`src/rtl/dmem_arbiter.sv`:
```
// rtl/dmem_arbiter.sv - two-requester arbiter for the data memory load/store port
module dmem_arbiter #(
    parameter int ADDR_W    = 32,
    parameter int DATA_W    = 32,
    parameter int HOST_PRIO = 0
) (
    input  logic              CLK,
    input  logic              RST,
    input  logic              c_req,
    input  logic              c_we,
    input  logic [ADDR_W-1:0] c_addr,
    input  logic [DATA_W-1:0] c_wdata,
    input  logic [2:0]        c_funct3,
    output logic              c_gnt,
    output logic              c_done,
    output logic [DATA_W-1:0] c_rdata,
    output logic              c_err,
    input  logic              h_req,
    input  logic              h_we,
    input  logic [ADDR_W-1:0] h_addr,
    input  logic [DATA_W-1:0] h_wdata,
    input  logic [2:0]        h_funct3,
    output logic              h_gnt,
    output logic              h_done,
    output logic [DATA_W-1:0] h_rdata,
    output logic              h_err,
    output logic [ADDR_W-1:0] mem_A,
    output logic [DATA_W-1:0] mem_WD,
    output logic              mem_WE,
    output logic [2:0]        mem_funct3,
    input  logic [DATA_W-1:0] mem_RD
);

    typedef enum logic [1:0] {
        S_IDLE   = 2'd0,
        S_ACCESS = 2'd1,
        S_RESP   = 2'd2
    } state_t;

    state_t            state;
    state_t            state_nx;
    logic              grant;
    logic              pick_host;
    logic              sel_we;
    logic [2:0]        sel_f3;
    logic              own_host;
    logic              last_host;
    logic              we_q;
    logic              err_q;
    logic [ADDR_W-1:0] addr_q;
    logic [DATA_W-1:0] wdata_q;
    logic [2:0]        f3_q;
    logic [DATA_W-1:0] c_rdata_q;
    logic [DATA_W-1:0] h_rdata_q;

    // Stores accept only byte/half/word; loads add the two unsigned forms.
    function automatic logic f3_legal(input logic we, input logic [2:0] f3);
        logic ok;
        case (f3)
            3'b000, 3'b001, 3'b010: ok = 1'b1;
            3'b100, 3'b101:         ok = ~we;
            default:                ok = 1'b0;
        endcase
        return ok;
    endfunction

    // Host wins if it is alone, if it has fixed priority, or if the core won last time.
    assign pick_host = h_req & (~c_req | (HOST_PRIO != 0) | ~last_host);
    assign sel_we    = pick_host ? h_we     : c_we;
    assign sel_f3    = pick_host ? h_funct3 : c_funct3;

    assign mem_A      = addr_q;
    assign mem_WD     = wdata_q;
    assign mem_funct3 = f3_q;
    assign c_rdata    = c_rdata_q;
    assign h_rdata    = h_rdata_q;
    assign c_err      = c_done & err_q;
    assign h_err      = h_done & err_q;

    // Next state, grants, done pulses and write enable; reset forces all strobes low.
    always_comb begin
        state_nx = state;
        grant    = 1'b0;
        c_gnt    = 1'b0;
        h_gnt    = 1'b0;
        c_done   = 1'b0;
        h_done   = 1'b0;
        mem_WE   = 1'b0;
        case (state)
            S_IDLE: begin
                if (c_req | h_req) begin
                    grant    = 1'b1;
                    c_gnt    = ~pick_host;
                    h_gnt    = pick_host;
                    state_nx = S_ACCESS;
                end
            end
            S_ACCESS: begin
                mem_WE   = we_q & ~err_q;
                state_nx = S_RESP;
            end
            S_RESP: begin
                c_done   = ~own_host;
                h_done   = own_host;
                state_nx = S_IDLE;
            end
            default: state_nx = S_IDLE;
        endcase
        if (RST) begin
            grant    = 1'b0;
            c_gnt    = 1'b0;
            h_gnt    = 1'b0;
            c_done   = 1'b0;
            h_done   = 1'b0;
            mem_WE   = 1'b0;
            state_nx = S_IDLE;
        end
    end

    // State register.
    always_ff @(posedge CLK) begin
        if (RST) state <= S_IDLE;
        else     state <= state_nx;
    end

    // Capture the winning request and remember who won for the next tie.
    always_ff @(posedge CLK) begin
        if (RST) begin
            own_host  <= 1'b0;
            last_host <= 1'b1;
            we_q      <= 1'b0;
            err_q     <= 1'b0;
            addr_q    <= '0;
            wdata_q   <= '0;
            f3_q      <= 3'b000;
        end else if (grant) begin
            own_host  <= pick_host;
            last_host <= pick_host;
            we_q      <= sel_we;
            err_q     <= ~f3_legal(sel_we, sel_f3);
            addr_q    <= pick_host ? h_addr  : c_addr;
            wdata_q   <= pick_host ? h_wdata : c_wdata;
            f3_q      <= sel_f3;
        end
    end

    // Load data is taken from the memory at the end of the access cycle.
    always_ff @(posedge CLK) begin
        if (RST) begin
            c_rdata_q <= '0;
            h_rdata_q <= '0;
        end else if (state == S_ACCESS && !we_q && !err_q) begin
            if (own_host) h_rdata_q <= mem_RD;
            else          c_rdata_q <= mem_RD;
        end
    end

endmodule

```
`config.mk`:
```
export PLATFORM = asap7
export DESIGN_NAME = dmem_arbiter
export DESIGN_NICKNAME = d
export VERILOG_FILES = /design/src/rtl/dmem_arbiter.sv
export SDC_FILE = /design/constraint.sdc
export NUM_CORES = 1
export LEC_CHECK = 0
export BUFFER_PORTS_ARGS = -buffer_cell BUFx2_ASAP7_75t_R
export CORE_MARGIN = 1
export CORE_UTILIZATION = 50
export CORNER = BC
export CTS_CLUSTER_SIZE = 24
export DETAILED_ROUTE_END_ITERATION = 10
export PLACE_DENSITY = 0.89
export SYNTH_ARGS = -nofsm -noshare
export SYNTH_HDL_FRONTEND = slang
export SYNTH_SLANG_ARGS = --single-unit
```
`constraint.sdc`:
```
# times in ps, capacitances in fF
create_clock -name CLK -period 210 [get_ports CLK]
set_clock_uncertainty 10 [all_clocks]
set_input_delay 21 -clock CLK [delete_from_list [all_inputs] [get_ports CLK]]
set_output_delay 21 -clock CLK [all_outputs]
set_load 2 [all_outputs]
```
==> results.txt <==
----------------------------------------------------
[Outcome]
  Outcome ... complete, but fails checks
  Violated checks ... negative setup slack

[Pwr]
  Cell area power density ... 20400 mW/mm2
  Relative contribution of sequential cells to total power ... 0.375
  Cell Int Power ... about 2.3 mW
  Worst vdd rail ir drop ... ~10000 uV
  Clock share of power ... 0.367
  Leakage power ... ~97 nW
  Comb pwr share ... 0.259
  Switching power share of the total ... 0.2673
  Switching component of the power ... about 0.82 mW

[CTS]
  Clock net sink count ... around 140
  Longest Clk Path Bufs ... 2
  Clock buffers created by TritonCTS ... 17
  CTS tree ... done
  Insertion delay of the later-clocked pin in the worst-skew pair ... between 60 and 70 ps
  H-tree depth ... 4
  CTS clk-pin slew, worst paths ... approximately 13 ps
  Clock tree root buffer cell ... BUFx4

[Run]
  Maximum Capacitance Violations ... 0

[Drt]
  DR DRC count ... 0
  DRT iter0 DRCs ... 285
  Via density ... between 7 and 8
  M3 Wirelength ... 1.823 mm
  M4 Wirelength ... between 500 and 600 um
  Via total after detailed routing ... around 11k
  Detailed-routing wirelength on M2 ... just over 1 mm
  Post-detailed-route wirelength per cell ... 2.396 um
  Router iterations before antenna repair ... 6
  Wire length reported by the detailed router ... 3.682 mm
  Remaining number of nets flagged by the antenna check after routing ... 0

[Synth]
  Flip-flop cell with the highest count after synthesis ... DFFHQNx1
  Gate Count Post-Synth ... 749
  Yosys synthesis warning count ... 1
  Synth Register Bits ... between 100 and 150
  Synthesized netlist net count ... between 900 and 1k
  Sequential cell area fraction in the yosys report ... 0.4310
  Per-instance average area after synthesis ... ~0.12 um2
  Number of different library cells in the post-synthesis netlist ... 20
  Cell area after synthesis ... approximately 90 um2
  Post-synth ARST share ... 0

[Cells and area]
  Layout Cell Area excl Fill ... about 150 um2
  Fraction of final layout cells with drive strength greater than 1 ... 0.6597
  Ant. Diodes ... 0
  Number of filler cells placed in the layout ... 529
  Layout overhead on the synthesized area ... 62.68%
  Number of nets at the end of the flow ... 1596

[Setup path]
  CP Launch Type ... flip-flop
  R2r startpoint ... state[1]
  Critical path destination ... c_gnt
  Worst-case register-to-register setup slack ... -6 ps
  CP endpoint kind ... primary output
  Register-to-Register Path Depth ... 6
  Capture point of the worst reg-to-reg path ... c_rdata[12]
  Required time at the endpoint of the critical path ... 179 ps
  Top fanout value on the critical path ... 17
  Crit path kind ... reg2out
  Arrival time reported for the critical path endpoint ... roughly 190 ps
  Launching instance or port of the critical path ... last_host

[Timing]
  Worst setup margin ... -9.259 ps
  Share of the clock period used by the worst path after layout ... 1.044
  Number of hold-slack violations in the final timing report ... 0
  Relative slew margins ... 0.6084
  Slew Limit Fails ... 0
  Maximum clock frequency ... 4.561 GHz
  Final worst path period need ... between 200 and 250 ps
  Worst-case hold slack ... about 1.5 ps
  Total of endpoints with negative setup slack in the final report ... 13
  Setup repair after global routing missed its margin ... yes
  Pin slew with the least headroom to its limit ... about 130 ps

[Die]
  Die height ... roughly 16 um
  Starting density of the core ... 0.5066
  Die Width ... 15.62 um
  # rows ... 50
  Area enclosed by the die boundary ... 243.9 um2
  I/O pin total ... 310
  Placeable core region ... between 150 and 200 um2

[Min path]
  Classification of the worst-slack hold path ... in2reg

[Global route]
  Overflow left after global routing ... 0
  Overall Global Routing Usage ... 0.1491
  Vias in the first global route ... around 9.3k
  Global-route wire length before repair ... 4.651 mm
  Pin count of the biggest net entering global routing ... 63

[Place]
  Number of port buffers ... a little over 300
  Post-place instance area ... ~120 um2
  Placer's final routability congestion estimate ... between 0.5 and 0.6
  DP Worst Slack ... around 13 ps
  Detail Placement HPWL ... 1.772 mm

----------------------------------------------------
worst min path at each step:
stage          cells past startpoint         end   startpoint
2_1_floorplan                      2        we_q         c_we
3_3_place_gp                       3        we_q         c_we
3_5_place_dp                       3        we_q         c_we
4_1_cts                            3   mem_WD[2]   h_wdata[2]
5_1_grt                            4  mem_WD[16]  h_wdata[16]
6_report                           4  mem_WD[16]  h_wdata[16]
metrics by stage:
stage	cells	util	total power, mW	TNS, ps
after global placement	1109	0.6296	1.735	0
after global routing	1537	0.8241	3.126	-152.5
after CTS	1387	0.7630	2.945	-13.07
final	1537	0.8241	3.077	-37.28
after detailed placement	1109	0.6296	1.741	0
after floorplan	749	-	1.559	0
worst max-delay path, cell delays in order (launching register included):
cell,delay [ps]
DFFHQNx2,48
OAI21x1,22
BUFx6f,23
AND2x4,17
BUFx6f,11
per-layer routing:
layer / global-route usage / part of all wire / vias to the layer above
M1: - / - / 3899
M2: 0.2814 / 0.28 / 5472
M3: 0.3047 / 0.50 / 1301
M4: 0.08002 / 0.16 / 269
M5: 0.06478 / 0.067 / 2
M6: 0 / 0 / 0
M7: 0 / 0 / -
cells by family after synthesis:
group                  count (synthesis)  synth area share
AOI/OAI and AO/OA                    250            0.2988
DFF                                  137            0.4310
buffers and inverters                210            0.1257
and+or+nand+nor                      152            0.1445
cell usage in the layout, fill, tap and decap left out, types with 16 or more instances in the layout:
master    synthesis  layout
BUFx2            57     690
OA211x2         145     145
INVx1           140     137
DFFHQNx1        137     136
NAND2x1         103     103
AO21x1           39      39
AND3x1           34      32
OA21x2           30      31
AO32x1           28      28
BUFx3             7      27
BUFx10            0      16
flip-flops by register name, indices dropped and copies added, names as in the netlist:
register,flops
c_rdata,32
err_q,1
h_rdata,32
last_host,1
mem_A,32
mem_WD,32
mem_funct3,3
own_host,1
state,2
we_q,1
layout make-up:
| type | instances | area, um2 | share of cell area |
|---|---|---|---|
| Inverter | 140 | 6.167 | 0.04090 |
| Multi-Input combinational cell | 403 | 41.60 | 0.2758 |
| Clock buffer | 30 | 5.497 | 0.03645 |
| Clock inverter | 2 | 0.1750 | 0.001160 |
| Tap cell | 100 | 2.916 | 0.01934 |
| Timing Repair Buffer | 725 | 54.49 | 0.3613 |
| Sequential cell | 137 | 39.96 | 0.2650 |
what timing repair did:
| item | CTS | global route |
|---|---|---|
| hold buffers | 233 | 147 |
| cloned | 3 | 1 |
| endpoints found under the setup margin | 4 | 21 |
| endpoints found under the hold margin | 135 | 68 |
| setup buffers | 10 | 4 |
| resized for setup | 16 | 11 |
| pin swaps | 1 | 3 |
power groups by stage:
stage | Combinational, mW | Clock, mW | Sequential [mW]
floorplan | 0.390 | 0 | 1.17
global placement | 0.560 | 0 | 1.17
detailed placement | 0.566 | 0 | 1.17
CTS | 0.685 | 1.11 | 1.15
global route | 0.816 | 1.16 | 1.15
finish | 0.796 | 1.13 | 1.15
cell usage after synthesis, types with 3 or more instances:
cell type	number	area, um2
INVx1	140	6.124
OA21x2	30	3.062
AO21x1	39	3.412
OR5x1	3	0.3499
AOI21x1	5	0.5832
DFFHQNx1	137	39.95
OA211x2	145	16.91
BUFx3	7	0.6124
AND2x2	5	0.4374
NOR2x1	4	0.3499
BUFx2	57	4.155
NAND2x1	103	9.010
AND3x1	34	2.974
BUFx4f	4	0.4666
AO32x1	28	3.266
Note: power is estimated with default switching activity, not from simulation.
